This run uses the ASAP7 PDK with modified .lib files. The gates' delay, capacitance and power values were changed, so the results differ from those of the original ASAP7. The other PDK files (.lef, .gds, wire RC) are unchanged.

==> config.mk <==
export PLATFORM = asap7
export DESIGN_NAME = dac_frame_ctrl
export DESIGN_NICKNAME = d
export VERILOG_FILES = /design/src/rtl/dac_frame_ctrl.sv
export SDC_FILE = /design/constraint.sdc
export NUM_CORES = 1
export LEC_CHECK = 0
export BUFFER_PORTS_ARGS = -buffer_cell BUFx2_ASAP7_75t_R
export CORE_MARGIN = 1.2
export CORE_UTILIZATION = 60
export CORNER = WC
export DETAILED_ROUTE_END_ITERATION = 10
export PLACE_DENSITY = 0.86
export SKIP_CTS_REPAIR_TIMING = 1
export SYNTH_ARGS = -nofsm -noshare
export SYNTH_HDL_FRONTEND = slang
export SYNTH_SLANG_ARGS = --single-unit
export WC_NLDM_LIB_FILES = /design/modified/asap7sc7p5t_AO_RVT_SS_nldm_211120.lib /design/modified/asap7sc7p5t_INVBUF_RVT_SS_nldm_220122.lib /design/modified/asap7sc7p5t_OA_RVT_SS_nldm_211120.lib /design/modified/asap7sc7p5t_SIMPLE_RVT_SS_nldm_211120.lib /design/modified/asap7sc7p5t_SEQ_RVT_SS_nldm_220123.lib
==> constraint.sdc <==
# times in ps, capacitances in fF
create_clock -name clk -period 2030 [get_ports clk]
set_clock_uncertainty 20 [all_clocks]
set_input_delay 101.5 -clock clk [delete_from_list [all_inputs] [get_ports clk]]
set_output_delay 101.5 -clock clk [all_outputs]
set_load 0.5 [all_outputs]
==> src/rtl/dac_frame_ctrl.sv <==
// Serial DAC frame sequencer: divides clk into SCLK, generates LRCK and the L/R load
// strobes, and buffers one stereo sample from upstream for the shifter.
module dac_frame_ctrl #(
   parameter int CLK_DIV  = 32,
   parameter int SLOT_LEN = 16,
   parameter int DATA_W   = 16
) (
   input  logic              clk,
   input  logic              reset,
   input  logic              en,
   input  logic              in_valid,
   output logic              in_ready,
   input  logic [DATA_W-1:0] in_left,
   input  logic [DATA_W-1:0] in_right,
   output logic              SCLK,
   output logic              LRCK,
   output logic              L_start,
   output logic              R_start,
   output logic [DATA_W-1:0] L_data,
   output logic [DATA_W-1:0] R_data,
   output logic              underrun,
   output logic [7:0]        underrun_cnt
);

   localparam int DIV_W = (CLK_DIV > 1) ? $clog2(CLK_DIV) : 1;
   localparam int BIT_W = $clog2(2 * SLOT_LEN);

   localparam logic [DIV_W-1:0] DIV_LAST  = DIV_W'(CLK_DIV - 1);
   localparam logic [BIT_W-1:0] BIT_LAST  = BIT_W'(2 * SLOT_LEN - 1);
   localparam logic [BIT_W-1:0] SLOT_B    = BIT_W'(SLOT_LEN);
   localparam logic [BIT_W-1:0] SLOT_LAST = BIT_W'(SLOT_LEN - 1);

   logic [DIV_W-1:0]  div_cnt;
   logic [BIT_W-1:0]  bit_cnt;
   logic [BIT_W-1:0]  bit_nxt;
   logic              pend_valid;
   logic [DATA_W-1:0] pend_left;
   logic [DATA_W-1:0] pend_right;
   logic              load_due;

   // Handshake: a sample transfers on any clk where in_valid && in_ready. in_ready is
   // purely a function of the registered pend_valid, so it never depends on in_valid.
   assign in_ready = !pend_valid;

   always_comb begin
      bit_nxt = (bit_cnt == BIT_LAST) ? '0 : bit_cnt + 1'b1;
   end

   always_ff @(posedge clk or posedge reset) begin
      if (reset) begin
         div_cnt      <= '0;
         bit_cnt      <= BIT_LAST;
         SCLK         <= 1'b0;
         LRCK         <= 1'b1;
         L_start      <= 1'b0;
         R_start      <= 1'b0;
         L_data       <= '0;
         R_data       <= '0;
         underrun     <= 1'b0;
         underrun_cnt <= '0;
         pend_valid   <= 1'b0;
         pend_left    <= '0;
         pend_right   <= '0;
         load_due     <= 1'b0;
      end else begin
         underrun <= 1'b0;
         load_due <= 1'b0;

         if (in_valid && !pend_valid) begin
            pend_left  <= in_left;
            pend_right <= in_right;
            pend_valid <= 1'b1;
         end

         // Frame load runs the clk after the rise event that raised L_start; an accept
         // cannot coincide with a consume because in_ready is low while pend_valid is set.
         if (load_due) begin
            if (pend_valid) begin
               L_data     <= pend_left;
               R_data     <= pend_right;
               pend_valid <= 1'b0;
            end else begin
               underrun <= 1'b1;
               if (underrun_cnt != 8'hFF) underrun_cnt <= underrun_cnt + 8'd1;
            end
         end

         if (!en) begin
            div_cnt <= '0;
            bit_cnt <= BIT_LAST;
            SCLK    <= 1'b0;
            LRCK    <= 1'b1;
            L_start <= 1'b0;
            R_start <= 1'b0;
         end else if (div_cnt == DIV_LAST) begin
            div_cnt <= '0;
            SCLK    <= !SCLK;
            if (!SCLK) begin
               // Strobes only move on rises, so each straddles exactly one falling edge.
               L_start  <= (bit_cnt == BIT_LAST);
               R_start  <= (bit_cnt == SLOT_LAST);
               load_due <= (bit_cnt == BIT_LAST);
            end else begin
               bit_cnt <= bit_nxt;
               LRCK    <= (bit_nxt >= SLOT_B);
            end
         end else begin
            div_cnt <= div_cnt + 1'b1;
         end
      end
   end

endmodule
==> asap7_excerpts/config.mk <==
# Some lines of asap7/config.mk
# A value set with ?= is a default, which the design's own settings replace.
export DONT_USE_CELLS          = *x1p*_ASAP7* *xp*_ASAP7*
export DONT_USE_CELLS          += SDF* ICG*
export PLACE_DENSITY ?= 0.60
export MIN_ROUTING_LAYER       ?= M2
export MIN_CLK_ROUTING_LAYER   ?= M4
export MAX_ROUTING_LAYER       ?= M7
==> asap7_excerpts/tech.lef <==
# Some lines of asap7/lef/asap7_tech_1x_201209.lef
LAYER M2
  TYPE ROUTING ;
  DIRECTION HORIZONTAL ;
  WIDTH 0.018 ;
  PITCH 0.045 0.036 ;
END M2
LAYER M3
  TYPE ROUTING ;
  DIRECTION VERTICAL ;
  PITCH 0.036 ;
  WIDTH 0.018 ;
END M3
LAYER M4
  TYPE ROUTING ;
  DIRECTION HORIZONTAL ;
  PITCH 0.048 ;
  WIDTH 0.024 ;
END M4
LAYER M5
  TYPE ROUTING ;
  DIRECTION VERTICAL ;
  PITCH 0.048 ;
  WIDTH 0.024 ;
END M5
LAYER M6
  TYPE ROUTING ;
  DIRECTION HORIZONTAL ;
  PITCH 0.064 ;
  WIDTH 0.032 ;
END M6
LAYER M7
  TYPE ROUTING ;
  DIRECTION VERTICAL ;
  PITCH 0.064 ;
  WIDTH 0.032 ;
  TYPE ROUTING ;
  DIRECTION VERTICAL ;
END M7
# Some lines of asap7/lef/asap7sc7p5t_28_R_1x_220121a.lef
SITE asap7sc7p5t
  CLASS CORE ;
  SIZE 0.054 BY 0.270 ;
END asap7sc7p5t
==> asap7_excerpts/setRC.tcl <==
# Some lines of asap7/setRC.tcl
# kohm/um and fF/um, for estimates until the routed wires are extracted.
set_layer_rc -layer M2 -resistance 4.62311E-02 -capacitance 1.84542E-01
set_layer_rc -layer M3 -resistance 3.63251E-02 -capacitance 1.53955E-01
set_layer_rc -layer M4 -resistance 2.03083E-02 -capacitance 1.89434E-01
set_layer_rc -layer M5 -resistance 1.93005E-02 -capacitance 1.71593E-01
set_layer_rc -layer M6 -resistance 1.18619E-02 -capacitance 1.76146E-01
set_layer_rc -layer M7 -resistance 1.25311E-02 -capacitance 1.47030E-01
set_wire_rc -signal -resistance 3.23151E-02 -capacitance 1.73323E-01
set_wire_rc -clock -resistance 5.13971E-02 -capacitance 1.44549E-01
==> asap7_excerpts/modified/cells.lib <==
/* Modified .lib (not the original ASAP7 values) */
/* Excerpt of the modified library that the flow read. Cells: for some kinds of gate, the type with
   the most total area after synthesis of run 1. It also covers part of the worst setup path after
   synthesis of run 1. Delay tables are given for some arcs of that path, cut to the rows and
   columns near its slews and loads. The other tables are samples, cut to their first index points.
   Units and nominal conditions, the same in each file, are given once. Other cells, attributes and
   tables are omitted. */
/* /design/modified/asap7sc7p5t_AO_RVT_SS_nldm_211120.lib (modified) */
library (asap7sc7p5t_AO_RVT_SS_nldm_211120) {
  delay_model : table_lookup;
  capacitive_load_unit (1,ff);
  leakage_power_unit : "1pW";
  time_unit : "1ps";
  voltage_unit : "1V";
  nom_voltage : 0.63;
  lu_table_template (delay_template_7x7_x1) {
    variable_1 : input_net_transition;
    variable_2 : total_output_net_capacitance;
  }
  cell (AO21x2_ASAP7_75t_R) {
    area : 0.10206;
    pin (Y) {
      direction : output;
      function : "(A1 * A2) + (B)";
      timing () {
        related_pin : "A1";
        timing_sense : positive_unate;
        timing_type : combinational;
        cell_rise (delay_template_7x7_x1) {
          index_1 ("20, 40");
          index_2 ("1.44, 2.88");
          values ( \
            "52.6858, 61.7901", \
            "60.383, 69.4846" \
          );
        }
      }
    }
    pin (A1) {
      direction : input;
      capacitance : 0.648841;
      rise_capacitance : 0.648841;
      fall_capacitance : 0.64011;
    }
    pin (A2) {
      direction : input;
      capacitance : 0.667404;
      rise_capacitance : 0.667404;
      fall_capacitance : 0.667273;
    }
    pin (B) {
      direction : input;
      capacitance : 0.668163;
      rise_capacitance : 0.663433;
      fall_capacitance : 0.668163;
    }
  }
  cell (AOI21x1_ASAP7_75t_R) {
    area : 0.11664;
    leakage_power () {
      value : 1465.1;
    }
    pin (Y) {
      direction : output;
      function : "(!A1 * !B) + (!A2 * !B)";
    }
    pin (A1) {
      direction : input;
      capacitance : 1.29711;
      rise_capacitance : 1.28622;
      fall_capacitance : 1.29711;
    }
    pin (A2) {
      direction : input;
      capacitance : 1.11554;
      rise_capacitance : 1.11554;
      fall_capacitance : 1.11271;
    }
    pin (B) {
      direction : input;
      capacitance : 1.3436;
      rise_capacitance : 1.3436;
      fall_capacitance : 1.34094;
    }
  }
}
/* /design/modified/asap7sc7p5t_INVBUF_RVT_SS_nldm_220122.lib (modified) */
library (asap7sc7p5t_INVBUF_RVT_SS_nldm_211120) {
  lu_table_template (delay_template_7x7_x1) {
    variable_1 : input_net_transition;
    variable_2 : total_output_net_capacitance;
  }
  cell (BUFx2_ASAP7_75t_R) {
    area : 0.0729;
    leakage_power () {
      value : 2753.41;
    }
    pin (Y) {
      direction : output;
      function : "A";
    }
    pin (A) {
      direction : input;
      capacitance : 0.471045;
      rise_capacitance : 0.471045;
      fall_capacitance : 0.470929;
    }
  }
  cell (BUFx6f_ASAP7_75t_R) {
    area : 0.1458;
    pin (Y) {
      direction : output;
      function : "A";
      timing () {
        related_pin : "A";
        timing_sense : positive_unate;
        timing_type : combinational;
        cell_fall (delay_template_7x7_x1) {
          index_1 ("20, 40, 80");
          index_2 ("2.88, 5.76");
          values ( \
            "27.6559, 30.9048", \
            "34.2612, 37.5324", \
            "43.9879, 47.5049" \
          );
        }
      }
    }
    pin (A) {
      direction : input;
      capacitance : 1.04089;
      rise_capacitance : 1.04089;
      fall_capacitance : 1.03976;
    }
  }
  cell (INVx1_ASAP7_75t_R) {
    area : 0.04374;
    leakage_power () {
      value : 1089.02;
    }
    pin (Y) {
      direction : output;
      function : "!A";
      timing () {
        related_pin : "A";
        timing_sense : negative_unate;
        timing_type : combinational;
        cell_rise (delay_template_7x7_x1) {
          index_1 ("5, 10, 20");
          index_2 ("0.72, 1.44");
          values ( \
            "11.9232, 17.548", \
            "14.0466, 19.7101", \
            "18.252, 24.0346" \
          );
        }
      }
    }
    pin (A) {
      direction : input;
      capacitance : 0.630855;
      rise_capacitance : 0.630855;
      fall_capacitance : 0.630142;
    }
  }
}
/* /design/modified/asap7sc7p5t_OA_RVT_SS_nldm_211120.lib (modified) */
library (asap7sc7p5t_OA_RVT_SS_nldm_211120) {
  lu_table_template (delay_template_7x7_x1) {
    variable_1 : input_net_transition;
    variable_2 : total_output_net_capacitance;
  }
  power_lut_template (power_template_7x7_x1) {
    variable_1 : input_transition_time;
    variable_2 : total_output_net_capacitance;
  }
  cell (OA21x2_ASAP7_75t_R) {
    area : 0.10206;
    leakage_power () {
      value : 2820.12;
    }
    pin (Y) {
      direction : output;
      function : "(A1 * B) + (A2 * B)";
      internal_power () {
        related_pin : "B";
        when : "(!A1 * A2)";
        rise_power (power_template_7x7_x1) {
          index_1 ("5, 10");
          index_2 ("1.44, 2.88");
          values ( \
            "0.126642, 0.132205", \
            "0.12487, 0.130237" \
          );
        }
      }
    }
    pin (A1) {
      direction : input;
      capacitance : 0.584826;
      rise_capacitance : 0.579497;
      fall_capacitance : 0.584826;
    }
    pin (A2) {
      direction : input;
      capacitance : 0.618933;
      rise_capacitance : 0.618933;
      fall_capacitance : 0.618045;
    }
    pin (B) {
      direction : input;
      capacitance : 0.606033;
      rise_capacitance : 0.606033;
      fall_capacitance : 0.599124;
    }
  }
  cell (OAI21x1_ASAP7_75t_R) {
    area : 0.11664;
    pin (Y) {
      direction : output;
      function : "(!A1 * !A2) + (!B)";
      timing () {
        related_pin : "A2";
        timing_sense : negative_unate;
        timing_type : combinational;
        cell_rise (delay_template_7x7_x1) {
          index_1 ("20, 40, 80");
          index_2 ("0.72, 1.44");
          values ( \
            "16.6434, 20.7311", \
            "20.2541, 24.8768", \
            "25.1009, 30.9315" \
          );
        }
      }
    }
    pin (A1) {
      direction : input;
      capacitance : 1.17219;
      rise_capacitance : 1.17219;
      fall_capacitance : 1.16107;
    }
    pin (A2) {
      direction : input;
      capacitance : 0.996778;
      rise_capacitance : 0.996778;
      fall_capacitance : 0.994649;
    }
    pin (B) {
      direction : input;
      capacitance : 1.33102;
      rise_capacitance : 1.32997;
      fall_capacitance : 1.33102;
    }
  }
}
/* /design/modified/asap7sc7p5t_SIMPLE_RVT_SS_nldm_211120.lib (modified) */
library (asap7sc7p5t_SIMPLE_RVT_SS_nldm_211120) {
  lu_table_template (delay_template_7x7_x1) {
    variable_1 : input_net_transition;
    variable_2 : total_output_net_capacitance;
  }
  power_lut_template (power_template_7x7_x1) {
    variable_1 : input_transition_time;
    variable_2 : total_output_net_capacitance;
  }
  cell (AND3x1_ASAP7_75t_R) {
    area : 0.08748;
    leakage_power () {
      value : 2141.08;
    }
    pin (Y) {
      direction : output;
      function : "(A * B * C)";
      timing () {
        related_pin : "A";
        timing_sense : positive_unate;
        timing_type : combinational;
        cell_rise (delay_template_7x7_x1) {
          index_1 ("5, 10");
          index_2 ("0.72, 1.44, 2.88");
          values ( \
            "32.0394, 37.8678, 47.9793", \
            "33.2488, 39.0428, 49.1832" \
          );
        }
      }
    }
    pin (A) {
      direction : input;
      capacitance : 0.581588;
      rise_capacitance : 0.579869;
      fall_capacitance : 0.581588;
    }
    pin (B) {
      direction : input;
      capacitance : 0.541801;
      rise_capacitance : 0.541801;
      fall_capacitance : 0.532103;
    }
    pin (C) {
      direction : input;
      capacitance : 0.540964;
      rise_capacitance : 0.540964;
      fall_capacitance : 0.529392;
    }
  }
  cell (NAND2x1_ASAP7_75t_R) {
    area : 0.08748;
    leakage_power () {
      value : 928.109;
    }
    pin (Y) {
      direction : output;
      function : "(!A) + (!B)";
      timing () {
        related_pin : "A";
        timing_sense : negative_unate;
        timing_type : combinational;
        cell_rise (delay_template_7x7_x1) {
          index_1 ("5, 10, 20");
          index_2 ("0.72, 1.44");
          values ( \
            "14.6433, 19.2865", \
            "16.2518, 20.9348", \
            "19.7125, 24.3672" \
          );
        }
      }
      internal_power () {
        related_pin : "B";
        rise_power (power_template_7x7_x1) {
          index_1 ("5, 10");
          index_2 ("0.72, 1.44, 2.88");
          values ( \
            "0.120771, 0.124548, 0.127296", \
            "0.11581, 0.12054, 0.123816" \
          );
        }
      }
    }
    pin (A) {
      direction : input;
      capacitance : 0.897152;
      rise_capacitance : 0.897152;
      fall_capacitance : 0.865647;
    }
    pin (B) {
      direction : input;
      capacitance : 0.896711;
      rise_capacitance : 0.896621;
      fall_capacitance : 0.896711;
    }
  }
  cell (NOR2x1_ASAP7_75t_R) {
    area : 0.08748;
    leakage_power () {
      value : 2096.42;
    }
    pin (Y) {
      direction : output;
      function : "(!A * !B)";
      timing () {
        related_pin : "A";
        timing_sense : negative_unate;
        timing_type : combinational;
        cell_rise (delay_template_7x7_x1) {
          index_1 ("5, 10");
          index_2 ("0.72, 1.44");
          values ( \
            "13.3869, 17.851", \
            "14.9537, 19.4509" \
          );
        }
      }
    }
    pin (A) {
      direction : input;
      capacitance : 0.959009;
      rise_capacitance : 0.931354;
      fall_capacitance : 0.959009;
    }
    pin (B) {
      direction : input;
      capacitance : 0.974767;
      rise_capacitance : 0.974767;
      fall_capacitance : 0.97301;
    }
  }
  cell (OR3x1_ASAP7_75t_R) {
    area : 0.08748;
    leakage_power () {
      value : 1766.56;
    }
    pin (Y) {
      direction : output;
      function : "(A) + (B) + (C)";
    }
    pin (A) {
      direction : input;
      capacitance : 0.538195;
      rise_capacitance : 0.538195;
      fall_capacitance : 0.53747;
    }
    pin (B) {
      direction : input;
      capacitance : 0.500685;
      rise_capacitance : 0.494223;
      fall_capacitance : 0.500685;
    }
    pin (C) {
      direction : input;
      capacitance : 0.501196;
      rise_capacitance : 0.49244;
      fall_capacitance : 0.501196;
    }
  }
  cell (OR4x1_ASAP7_75t_R) {
    area : 0.10206;
    pin (Y) {
      direction : output;
      function : "(A) + (B) + (C) + (D)";
      timing () {
        related_pin : "D";
        timing_sense : positive_unate;
        timing_type : combinational;
        cell_fall (delay_template_7x7_x1) {
          index_1 ("10, 20");
          index_2 ("1.44, 2.88, 5.76, 11.52");
          values ( \
            "54.5868, 63.1703, 77.3854, 102.518", \
            "56.1195, 64.7003, 78.9124, 104.043" \
          );
        }
      }
    }
    pin (A) {
      direction : input;
      capacitance : 0.542908;
      rise_capacitance : 0.542908;
      fall_capacitance : 0.540147;
    }
    pin (B) {
      direction : input;
      capacitance : 0.499682;
      rise_capacitance : 0.493411;
      fall_capacitance : 0.499682;
    }
    pin (C) {
      direction : input;
      capacitance : 0.495736;
      rise_capacitance : 0.487988;
      fall_capacitance : 0.495736;
    }
    pin (D) {
      direction : input;
      capacitance : 0.514447;
      rise_capacitance : 0.504985;
      fall_capacitance : 0.514447;
    }
  }
  cell (OR5x1_ASAP7_75t_R) {
    area : 0.11664;
    pin (Y) {
      direction : output;
      function : "(A) + (B) + (C) + (D) + (E)";
      timing () {
        related_pin : "B";
        timing_sense : positive_unate;
        timing_type : combinational;
        cell_fall (delay_template_7x7_x1) {
          index_1 ("80, 160");
          index_2 ("0.72, 1.44");
          values ( \
            "66.0465, 72.0767", \
            "75.6529, 81.8774" \
          );
        }
      }
    }
    pin (A) {
      direction : input;
      capacitance : 0.473397;
      rise_capacitance : 0.473397;
      fall_capacitance : 0.471356;
    }
    pin (B) {
      direction : input;
      capacitance : 0.426044;
      rise_capacitance : 0.419933;
      fall_capacitance : 0.426044;
    }
    pin (C) {
      direction : input;
      capacitance : 0.42453;
      rise_capacitance : 0.416574;
      fall_capacitance : 0.42453;
    }
    pin (D) {
      direction : input;
      capacitance : 0.425785;
      rise_capacitance : 0.416414;
      fall_capacitance : 0.425785;
    }
    pin (E) {
      direction : input;
      capacitance : 0.462237;
      rise_capacitance : 0.451897;
      fall_capacitance : 0.462237;
    }
  }
  cell (TIEHIx1_ASAP7_75t_R) {
    area : 0.04374;
    leakage_power () {
      value : 0.959242;
    }
    pin (H) {
      direction : output;
      function : "1";
    }
  }
  cell (XNOR2x2_ASAP7_75t_R) {
    area : 0.16038;
    leakage_power () {
      value : 2623.97;
    }
    pin (Y) {
      direction : output;
      function : "(A * B) + (!A * !B)";
      timing () {
        related_pin : "A";
        timing_sense : positive_unate;
        timing_type : combinational;
        when : "B";
        cell_rise (delay_template_7x7_x1) {
          index_1 ("5, 10");
          index_2 ("1.44, 2.88");
          values ( \
            "33.8372, 40.0819", \
            "35.2415, 41.4883" \
          );
        }
      }
    }
    pin (A) {
      direction : input;
      capacitance : 0.84806;
      rise_capacitance : 0.847294;
      fall_capacitance : 0.84806;
    }
    pin (B) {
      direction : input;
      capacitance : 0.807264;
      rise_capacitance : 0.807264;
      fall_capacitance : 0.727229;
    }
  }
}
/* /design/modified/asap7sc7p5t_SEQ_RVT_SS_nldm_220123.lib (modified) */
library (asap7sc7p5t_SEQ_RVT_SS_nldm_220123) {
  lu_table_template (delay_template_7x7) {
    variable_1 : input_net_transition;
    variable_2 : total_output_net_capacitance;
  }
  power_lut_template (passive_power_template_7x1) {
    variable_1 : input_transition_time;
  }
  cell (DFFASRHQNx1_ASAP7_75t_R) {
    area : 0.37908;
    leakage_power () {
      value : 4605.05;
    }
    pin (QN) {
      direction : output;
      function : "IQN";
      timing () {
        related_pin : "CLK";
        timing_sense : non_unate;
        timing_type : rising_edge;
        cell_fall (delay_template_7x7) {
          index_1 ("5, 10");
          index_2 ("2.88, 5.76");
          values ( \
            "164.153, 196.622", \
            "167.085, 199.532" \
          );
        }
      }
    }
    pin (CLK) {
      direction : input;
      capacitance : 0.399263;
      rise_capacitance : 0.399263;
      fall_capacitance : 0.398724;
      internal_power () {
        when : "(!D * !RESETN * !SETN * !QN)";
        rise_power (passive_power_template_7x1) {
          index_1 ("5, 10");
          values ( \
            "0.169814, 0.168557" \
          );
        }
      }
    }
    pin (D) {
      direction : input;
      capacitance : 0.485586;
      rise_capacitance : 0.485586;
      fall_capacitance : 0.479958;
    }
    pin (RESETN) {
      direction : input;
      capacitance : 0.647703;
      rise_capacitance : 0.647703;
      fall_capacitance : 0.644981;
    }
    pin (SETN) {
      direction : input;
      capacitance : 0.944297;
      rise_capacitance : 0.944297;
      fall_capacitance : 0.943828;
    }
    ff (IQN,IQNN) {
      clear : "!SETN";
      clocked_on : "CLK";
      next_state : "!D";
      preset : "!RESETN";
    }
  }
}
The following results are with the modified .lib, not the original.
Cells and area after synthesis of run 1, for the excerpt's cell types:

Instances and area
* DFFASRHQNx1: number 88, total area 33.359 µm²
* OA21x2: number 66, total area 6.736 µm²
* NAND2x1: number 72, total area 6.299 µm²
* INVx1: number 50, total area 2.187 µm²
* BUFx2: number 15, total area 1.094 µm²
* NOR2x1: number 8, total area 0.700 µm²
* XNOR2x2: number 4, total area 0.642 µm²
* AND3x1: number 7, total area 0.612 µm²
* OAI21x1: number 5, total area 0.583 µm²
* AOI21x1: number 4, total area 0.467 µm²
* OR3x1: number 5, total area 0.437 µm²
* OR4x1: number 4, total area 0.408 µm²
* OR5x1: number 3, total area 0.350 µm²
* AO21x2: number 2, total area 0.204 µm²
* BUFx6f: number 1, total area 0.146 µm²
* TIEHIx1: number 1, total area 0.044 µm²
* types not in the excerpt (9): number 13, total area 1.385 µm²
* total: number 348, total area 55.652 µm²

Worst setup path after synthesis of run 1, arc by arc:

OpenSTA, ideal clock, no wires.

* path kind: register to register
* launch clock arrival: 0.0 ps

Arcs
* DFFASRHQNx1: timing arc CLK->QN, transitions rise->fall, slew at the input 0.0 ps, output load 3.38 fF, cell delay 166.9 ps
* OR5x1: timing arc B->Y, transitions fall->fall, slew at the input 102.4 ps, output load 1.04 fF, cell delay 71.4 ps
* BUFx6f: timing arc A->Y, transitions fall->fall, slew at the input 26.4 ps, output load 4.44 fF, cell delay 31.5 ps
* OR4x1: timing arc D->Y, transitions fall->fall, slew at the input 14.5 ps, output load 2.98 fF, cell delay 64.3 ps
* OAI21x1: timing arc A2->Y, transitions fall->rise, slew at the input 39.6 ps, output load 0.65 fF, cell delay 19.7 ps
* AO21x2: timing arc A1->Y, transitions rise->rise, slew at the input 35.8 ps, output load 0.49 fF, cell delay 52.7 ps

* arrival: 406.7 ps
* data required time: 1953.0 ps
* slack: 1546.3 ps

The following results are with the modified .lib, not the original.
==> results of run 1 <==
-- routing by layer --
layer  part of all wire, %  track usage (%)  vias up
M7                       0                0        -
M6                       0                0        0
M5                     5.3             3.15        0
M4                      11             2.68       52
M3                      49             14.9      244
M2                      35             18.8     1966
M1                       -                -     1407
-- critical path, cell delays in order (launching register included) --
cell,delay [ps]
DFFASRHQNx1,212
NOR2x1,41
BUFx3,115
NAND2x1,47
OA21x2,35
-- cells by family (layout without fill, tap and decap cells) --
kind of cell / Yosys count / count (layout)
other: 1 / 88
and+or+nand+nor: 108 / 108
DFF: 88 / 88
xor gates and xnor gates: 6 / 6
buffers and inverters: 67 / 187
AOI/OAI and AO/OA: 78 / 78
-- path summary, 6_finish.rpt --
path	start	end	slack [ps]	cells after the start
max	pend_valid	L_data[8]	1508	4
min	in_right[5]	pend_right[5]	12	3
max reg2reg	pend_valid	L_data[8]	1508	4
min reg2reg	pend_right[0]	R_data[0]	110	2
max in group asynchronous	reset	LRCK	1803	4
min in group asynchronous	reset	R_data[0]	29	4
-- power breakdown --
part           internal, W  switching, W    total, W
sequential       0.0000218   0.000000148   0.0000222
combinational   0.00000168    0.00000225  0.00000462
clock           0.00000535     0.0000118   0.0000171
total            0.0000288     0.0000142   0.0000439
-- synthesized netlist by cell type --
library cell  count  share of area [%]
AND3x1            7                1.1
OR5x1             3               0.63
DFFASRHQNx1      88                 60
TIEHIx1           1              0.079
XNOR2x2           4                1.2
OA21x2           66                 12
BUFx6f            1               0.26
XNOR2x1           1               0.31
OR3x1             5               0.79
AND2x2            3               0.47
AND5x1            1               0.21
NAND2x1          72                 11
BUFx2            15                2.0
OR4x1             4               0.73
OA211x2           1               0.21
AND4x2            1               0.21
INVx1            50                3.9
OR2x4             1               0.21
OR2x2             3               0.47
INVx2             1               0.10
OAI21x1           5                1.0
AO21x2            2               0.37
NOR2x1            8                1.3
AOI21x1           4               0.84
XOR2x2            1               0.29
-- state kept, by name (all words and copies together), names as in the netlist --
signal	count
bit_cnt	4
L_start	1
SCLK	1
R_data	16
LRCK	1
underrun_cnt	8
underrun	1
R_start	1
L_data	16
pend_valid	1
pend_right	16
pend_left	16
load_due	1
div_cnt	5
-- per-stage QoR --
step	util (%)	instance area [um^2]	total power, W
after floorplan	-	59.5	0.0000252
after detailed placement	73.7	66.6	0.0000266
after global routing	77.8	70.3	0.0000458
after CTS	75.0	67.7	0.0000432
after global placement	73.7	66.6	0.0000265
final	77.8	70.3	0.0000439
-- cell type report --
class | count | area share (%)
multi-input combinational | 192 | 26.7
tap | 70 | 2.90
inverter | 51 | 3.24
clock buffer | 12 | 1.24
tie | 88 | 5.48
clock inverter | 4 | 0.353
sequential | 88 | 47.5
timing repair buffer | 120 | 12.6
==> results.ini, run 1 <==
[route]
wl_um = 962
drc = 0
wl_m2_um = 336
firstDrtPassIters = 4
via_per_inst = 5.87
vias = 3669
ant_nets = 0
wl_per_cell_um = 1.54
drt_iter0_markers = 126
wl_m3_um = 471
wl_m4_um = 102

[pwr]
p_per_area_nw_per_um2 = 625
power_leakage_nw = 948
irDropWorstVdd_v = 0.000320

[clocking]
cts_buffer_depth = 2
htreeDepth = 3
cts-root-buf = BUFx2
path_clk_slew_ps = 56
clock_latency_ps = 91
cts.sinks = 88
cts_buffers = 9
cts_tree = built

[global_routing]
grt.overflow.total = 0
grt_pass1_vias = 3299
grt_pass1_wl_um = 1550
grt_start_max_net_pins = 89
grt_util_all_layers_pct = 7.99

[logic_synthesis]
syn_area_per_cell_um2 = 0.160
synth_fa_ha_area_share_pct = 0
yosysWarningCount = 1
synthXorXnorAreaFrac_pct = 1.76
synth_seq_area_share_pct = 59.9
yosysUniqueCellTypes = 25
synth_compound_area_share_pct = 14.6
netlist_area_um2 = 55.7
synth_simple_gate_area_share_pct = 17.4
ys_ff_latch = 88
synth_comb_area_leader = simple AND/OR/NAND/NOR gates
syn-instance-count = 348

[timing]
final_hold_viol_count = 0
finalWorstSetupSlack_ps = 1508
whs_ps = 12.2
rsz0062_at_grt = false
worst_slew_pin_slew_ps = 280
timing.final.max_slew_violations = 0
min_period_ps = 522
setup_violations = 0
fin_setup_tns_ps = 0
fmaxAchievable_mhz = 1910
slew_headroom_pct = 12.5
fin_crit_sh_pct = 25.7

[worst_setup_path]
critPathLaunchType = flop
critPathArrivalTime_ps = 555
setup.worst_path.class = flop to flop
worstPathRequired_ps = 2063
path_max_fanout = 64
end_kind = flop

[floorplanning]
die_w_um = 12.0
start_util_pct = 61.6
design.die.area_um2 = 145
die_y_um = 12.0
core_um2 = 90.3
num_rows = 35
ios = 82

[finish]
drive_gt1_share_pct = 39.6
mostFrequentLayoutCells = BUFx2 (128), DFFASRHQNx1 (88), TIEHIx1 (88)
final-seq-area_um2 = 33.4
layout_commonest_cell = BUFx2
num-fill-cells = 424
synthToLayoutAreaGrowth_pct = 26.3
layout.nets = 586
fin_cells = 625
multi_input_area_um2 = 18.8
antenna_cells = 0

[flow_run]
maxCapViolCount = 0

[place]
dp.cells = 574
io_buffer_count = 81
place.gp.congestion = 0.524
hpwl_um = 677
post-place-ws_ps = 1521

[status]
status = finished, final reports clean

[worst_hold_path]
hp-class = primary input to flop

Note: power is estimated with default switching activity, not from simulation.
==> run 2, diff against run 1 <==
- CORE_UTILIZATION: 60 -> 50
- PLACE_DENSITY: 0.86 -> 0.77
- clock period: 2030 -> 430 ps (I/O delays scaled with it)
The following results are with the modified .lib, not the original.
==> results.ini, run 2 (synthesis gave the netlist of run 1 again) <==
[status]
status = complete, but fails checks  ; was finished, final reports clean
failed_checks = hold timing, setup timing

[clocking]
path_clk_slew_ps = 54  ; was 56 ps
cts.sinks = 88  ; unchanged
htreeDepth = 3  ; unchanged
cts-root-buf = BUFx2  ; unchanged
cts_buffers = 9  ; unchanged
cts_tree = built  ; unchanged
cts_buffer_depth = 2  ; unchanged
clock_latency_ps = 94  ; was 91 ps

[timing]
finalWorstSetupSlack_ps = -12.1  ; was 1508 ps
rsz0062_at_grt = true  ; was false
fin_crit_sh_pct = 103  ; was 25.7%
min_period_ps = 442  ; was 522 ps
fmaxAchievable_mhz = 2260  ; was 1910 MHz
slew_headroom_pct = 66.1  ; was 12.5%
fin_setup_tns_ps = -27.4  ; was 0 ps
worst_slew_pin_slew_ps = 109  ; was 280 ps
timing.final.max_slew_violations = 0  ; unchanged
final_hold_viol_count = 19  ; was 0
whs_ps = -38.7  ; was 12.2 ps
setup_violations = 3  ; was 0

[global_routing]
grt.overflow.total = 0  ; unchanged
grt_start_max_net_pins = 55  ; was 89
grt_pass1_wl_um = 1620  ; was 1550 um
grt_pass1_vias = 3483  ; was 3,299
grt_util_all_layers_pct = 7.37  ; was 7.99%

[pwr]
pwr-share-clk_pct = 42.1  ; was 39.0%
irDropWorstVdd_v = 0.00154  ; was 0.000320 V
p_int_w = 0.000160  ; was 0.0000288 W
pwr-share-seq_pct = 44.6  ; was 50.5%
p_switching_w = 0.0000705  ; was 0.0000142 W
p_sw_share_pct = 30.4  ; was 32.2%
p_per_area_nw_per_um2 = 2870  ; was 625 nW/um^2
comb_power_share_pct = 13.3  ; was 10.5%
power_leakage_nw = 1260  ; was 948 nW
total_power_w = 0.000232  ; was 0.0000439 W

[finish]
drive_gt1_share_pct = 51.3  ; was 39.6%
antenna_cells = 0  ; unchanged
layout.nets = 710  ; was 586
mostFrequentLayoutCells = BUFx2 (215), DFFASRHQNx1 (88), TIEHIx1 (88)  ; was BUFx2 (128), DFFASRHQNx1 (88), TIEHIx1 (88)
synthToLayoutAreaGrowth_pct = 45.3  ; was 26.3%
final_area_um2 = 80.9  ; was 70.3 um^2
layout_commonest_cell = BUFx2  ; unchanged

[place]
place.gp.congestion = 0.541  ; was 0.524
hpwl_um = 725  ; was 677 um
io_buffer_count = 81  ; unchanged
postPlaceCellArea_um2 = 69.3  ; was 66.6 um^2

[floorplanning]
core_um2 = 107  ; was 90.3 um^2
ios = 82  ; unchanged
die_w_um = 13.0  ; was 12.0 um
die_y_um = 13.0  ; was 12.0 um
design.die.area_um2 = 168  ; was 145 um^2
start_util_pct = 51.8  ; was 61.6%
num_rows = 38  ; was 35

[worst_hold_path]
min_from = in_left[11]  ; was in_right[5]
hp-class = primary input to flop  ; unchanged
hold_depth = 4  ; was 3
min_to = pend_left[11]  ; was pend_right[5]

[worst_setup_path]
critPathLaunchType = flop  ; unchanged
r2r_cells = 5  ; was 4
setup.worst_path.class = flop to flop  ; unchanged
cpMaxStageDelayCell = DFFASRHQNx1  ; unchanged
max_stage_delay_ps = 168  ; was 212 ps
critPathArrivalTime_ps = 477  ; was 555 ps
worstPathRequired_ps = 465  ; was 2063 ps
path_cells = OR5x1 -> BUFx6f -> OR3x1 -> XNOR2x2 -> NAND2x1  ; was NOR2x1 -> BUFx3 -> NAND2x1 -> OA21x2
end_kind = flop  ; unchanged
r2r-start = div_cnt[4]  ; was pend_valid
critPathBufInv = 1  ; unchanged
r2r_end = LRCK  ; was L_data[8]
cp.depth = 5  ; was 4
crit_family = flip-flops  ; unchanged
timing.reg2reg.setup_slack_ps = -12  ; was 1508 ps
path_max_fanout = 4  ; was 64

[flow_run]
maxCapViolCount = 0  ; unchanged

[route]
vias = 4282  ; was 3,669
via_per_inst = 5.69  ; was 5.87
drt_iter0_markers = 65  ; was 126
drc = 0  ; unchanged
wl_um = 1160  ; was 962 um
wl_per_cell_um = 1.54  ; about the same
ant_nets = 0  ; unchanged
firstDrtPassIters = 3  ; was 4

-- run 2: cell types whose count changed in the layout (fill, tap and decap cells not counted), moves of 2 or more --
cell    before  now
BUFx2      128  215
BUFx3        3   30
BUFx6f       1    7
BUFx8        0    3
INVx1       49   47
-- run 2: how the worst max path moves through the flow --
stage | from | endpoint | slack (ps)
2_1_floorplan | div_cnt[0] | bit_cnt[3] | -49
3_3_place_gp | div_cnt[4] | LRCK | -9
3_5_place_dp | div_cnt[1] | LRCK | -12
4_1_cts | div_cnt[2] | L_start | -21
5_1_grt | div_cnt[4] | LRCK | -23
6_report | div_cnt[4] | LRCK | -12
-- run 2: final cells by class --
cell class	instances	area, um^2
inverters	51	2.32
clock inverters	2	0.131
flip-flops and latches	88	33.4
well taps	76	2.22
multi-input cells	192	18.9
clock buffers	12	1.27
fillers	488	26.6
tie cells	88	3.85
repair buffers	244	18.8
-- run 2: layer usage --
| layer | track usage (%) | wire length (um) | vias up |
|---|---|---|---|
| M7 | 0 | 0 | - |
| M6 | 0 | 0 | 0 |
| M5 | 2.90 | 55 | 2 |
| M4 | 2.48 | 102 | 57 |
| M3 | 14.4 | 602 | 232 |
| M2 | 16.6 | 398 | 2339 |
| M1 | - | - | 1652 |
-- run 2: power groups by stage --
stage / Clock, W / Combinational (W) / Sequential (W)
6_report: 0.0000978 / 0.0000309 / 0.000103
5_1_grt: 0.000105 / 0.0000328 / 0.000103
4_1_cts: 0.0000986 / 0.0000161 / 0.000103
3_5_place_dp: 0 / 0.0000161 / 0.000107
3_3_place_gp: 0 / 0.0000161 / 0.000107
2_1_floorplan: 0 / 0.00000863 / 0.000108
-- run 2: through the flow --
step                hold slack (ps)  worst slack (ps)  std cells  utilization [%]
CTS                           -97.8             -20.6        619             65.7
finish                        -38.7             -12.1        753             75.3
floorplan                     -2.85             -49.3        435                -
global placement               26.8             -8.67        605             64.4
global route                  -45.6             -22.5        753             75.3
detailed placement             27.1             -12.4        605             64.4
-- run 2: worst register-to-register path, delay by kind of cell (launching register included) --
kind / cells / stage delay [ps]
buffers and inverters: 1 / 37
and+or+nand+nor: 3 / 137
DFF: 1 / 168
xor gates and xnor gates: 1 / 44
==> run 3, diff against run 2 <==
- ABC_AREA: not set -> 1
- CORE_UTILIZATION: 50 -> 51
- PLACE_DENSITY: 0.77 -> 0.78
The following results are with the modified .lib, not the original.
==> results.ini, run 3 <==
[status]
status = finished, final reports clean  ; was complete, but fails checks

[worst_hold_path]
hold_depth = 3  ; was 4
hp-class = primary input to flop  ; unchanged
min_from = in_valid  ; was in_left[11]
min_to = pend_right[12]  ; was pend_left[11]

[timing]
slew_headroom_pct = 44.0  ; was 66.1%
timing.final.max_slew_violations = 0  ; unchanged
fin_crit_sh_pct = 97.5  ; was 103%
fin_setup_tns_ps = 0  ; was -27.4 ps
fmaxAchievable_mhz = 2390  ; was 2260 MHz
setup_violations = 0  ; was 3
worst_slew_pin_slew_ps = 179  ; was 109 ps
min_period_ps = 419  ; was 442 ps
final_hold_viol_count = 0  ; was 19
whs_ps = 2.80  ; was -38.7 ps

[place]
hpwl_um = 781  ; was 725 um
postPlaceCellArea_um2 = 73.1  ; was 69.3 um^2
dp.cells = 668  ; was 605
io_buffer_count = 81  ; unchanged
place.gp.congestion = 0.533  ; was 0.541

[logic_synthesis]
post-synth-top-count-cell = DFFASRHQNx1  ; unchanged
synth_seq_area_share_pct = 55.9  ; was 59.9%
yosysWarningCount = 1  ; unchanged
ys_ff_latch = 88  ; unchanged
netlist_area_um2 = 59.7  ; was 55.7 um^2
yosysUniqueCellTypes = 27  ; was 25
yosys.area.top_type = DFFASRHQNx1  ; unchanged
synthTopCellsByCount = DFFASRHQNx1 (88), INVx1 (86), AO21x1 (58)  ; was DFFASRHQNx1 (88), NAND2x1 (72), OA21x2 (66)
syn-instance-count = 405  ; was 348
yosys-top-cells-area = DFFASRHQNx1 (56%), AO21x1 (8.5%), INVx1 (6.3%)  ; was DFFASRHQNx1 (60%), OA21x2 (12%), NAND2x1 (11%)
async_flop_share_pct = 100  ; unchanged
synth_top_area_share_pct = 55.9  ; was 59.9%
syn_area_per_cell_um2 = 0.147  ; was 0.160 um^2
synthFlopType = DFFASRHQNx1  ; unchanged

[pwr]
irDropWorstVdd_v = 0.00244  ; was 0.00154 V
p_per_area_nw_per_um2 = 3950  ; was 2870 nW/um^2
power_leakage_nw = 1180  ; was 1260 nW

[worst_setup_path]
worstPathRequired_ps = 455  ; was 465 ps
critPathBufInv = 2  ; was 1
crit_family = flip-flops  ; unchanged
critPathArrivalTime_ps = 444  ; was 477 ps
r2r-start = div_cnt[1]  ; was div_cnt[4]
critPathLaunchType = flop  ; unchanged
r2r_end = div_cnt[4]  ; was LRCK
max_stage_delay_ps = 165  ; was 168 ps
path_cells = NOR2x1 -> BUFx3 -> AND2x2 -> INVx1 -> NAND2x1 -> AND3x1  ; was OR5x1 -> BUFx6f -> OR3x1 -> XNOR2x2 -> NAND2x1
r2r_cells = 6  ; was 5
end_kind = flop  ; unchanged
path_max_fanout = 3  ; was 4
cpMaxStageDelayCell = DFFASRHQNx1  ; unchanged
setup.worst_path.class = flop to flop  ; unchanged
timing.reg2reg.setup_slack_ps = 11  ; was -12 ps

[clocking]
cts.sinks = 88  ; unchanged
clock_latency_ps = 86  ; was 94 ps
htreeDepth = 3  ; unchanged
cts-root-buf = BUFx4  ; was BUFx2
cts_buffers = 9  ; unchanged
cts_buffer_depth = 2  ; unchanged
cts_tree = built  ; unchanged
path_clk_slew_ps = 35  ; was 54 ps

[floorplanning]
design.die.area_um2 = 175  ; was 168 um^2
num_rows = 39  ; was 38
start_util_pct = 52.7  ; was 51.8%
die_w_um = 13.2  ; was 13.0 um
core_um2 = 113  ; was 107 um^2
die_y_um = 13.2  ; was 13.0 um
ios = 82  ; unchanged

[finish]
layout_commonest_cell = BUFx2  ; unchanged
finish.utilization_pct = 71.3  ; was 75.3%
final_area_um2 = 80.6  ; was 80.9 um^2
mostFrequentLayoutCells = BUFx2 (159), DFFASRHQNx1 (88), TIEHIx1 (88)  ; was BUFx2 (215), DFFASRHQNx1 (88), TIEHIx1 (88)
antenna_cells = 0  ; unchanged
synthToLayoutAreaGrowth_pct = 35.2  ; was 45.3%
drive_gt1_share_pct = 36.2  ; was 51.3%
fin_cells = 763  ; was 753
layout.nets = 716  ; was 710

[global_routing]
grt_pass1_vias = 4050  ; was 3,483
grt.overflow.total = 0  ; unchanged
grt_util_all_layers_pct = 7.60  ; was 7.37%
grt_pass1_wl_um = 1790  ; was 1620 um
grt_start_max_net_pins = 62  ; was 55

[route]
wl_um = 1140  ; was 1160 um
ant_nets = 0  ; unchanged
vias = 4316  ; was 4,282
drt_iter0_markers = 130  ; was 65
firstDrtPassIters = 4  ; was 3
via_per_inst = 5.66  ; was 5.69
wl_per_cell_um = 1.49  ; was 1.54 um
drc = 0  ; unchanged

[flow_run]
maxCapViolCount = 0  ; unchanged

[run 3: cell types whose count changed after synthesis, sizes merged, moves of 4 or more]
cell / change
AO21: +64
BUF: +4
XOR2: +6
NAND2: -56
OA21: -61
XNOR2: -5
OR3: -4
OR4: -4
OAI21: +12
NOR2: +36
INV: +38
AND3: +28
[run 3: cell families after synthesis]
| logic type | count (synthesis) | share of synthesized area [%] |
|---|---|---|
| AOI/OAI and AO/OA | 91 | 14.7 |
| DFF | 88 | 55.9 |
| xor gates and xnor gates | 7 | 1.91 |
| and+or+nand+nor | 109 | 16.7 |
| buffers and inverters | 109 | 10.7 |
| other | 1 | 0.0733 |
[run 3: worst max-delay path by stage]
stage	slack [ps]	endpoint	start	cells after the start
finish	11	div_cnt[4]	div_cnt[1]	6
global route	-0.08	div_cnt[4]	div_cnt[1]	6
CTS	-9	L_data[7]	pend_valid	4
detailed placement	-5	L_data[7]	pend_valid	4
global placement	7	L_data[8]	pend_valid	4
floorplan	-8	underrun_cnt[0]	underrun_cnt[0]	5
[run 3: worst register-to-register path: cells and delay by family (launching register included)]
family        cells  stage delay, ps
flops             1             165
buf+inv           2              58
simple gates      4             135
[run 3: final cells by class]
class | count | area (um^2)
tap | 78 | 2.27
clock inverter | 2 | 0.117
multi-input combinational | 207 | 20.0
timing repair buffer | 197 | 15.5
inverter | 89 | 3.98
clock buffer | 14 | 1.57
tie | 88 | 3.85
fill | 573 | 32.5
sequential | 88 | 33.4
[run 3: power by group]
group / total, W / internal (W) / switching (W) / leakage [nW]
clock network: 0.000109 / 0.0000536 / 0.0000556 / 41.1
logic: 0.0000763 / 0.0000333 / 0.0000421 / 936
registers: 0.000133 / 0.000126 / 0.00000707 / 203
total: 0.000319 / 0.000213 / 0.000105 / 1180
[run 3: routing by layer]
layer	vias up	global-route usage [%]	wire [um]
M1	1700	-	-
M2	2289	16.7	407
M3	270	15.2	572
M4	57	1.97	100
M5	0	3.50	54
M6	0	0	0
M7	-	0	0
[run 3: through the flow]
stage	total power (W)	worst slack, ps
floorplan	0.000187	-8.38
global placement	0.000200	7.19
detailed placement	0.000202	-4.99
CTS	0.000310	-9.11
global route	0.000332	-0.0795
finish	0.000319	10.8
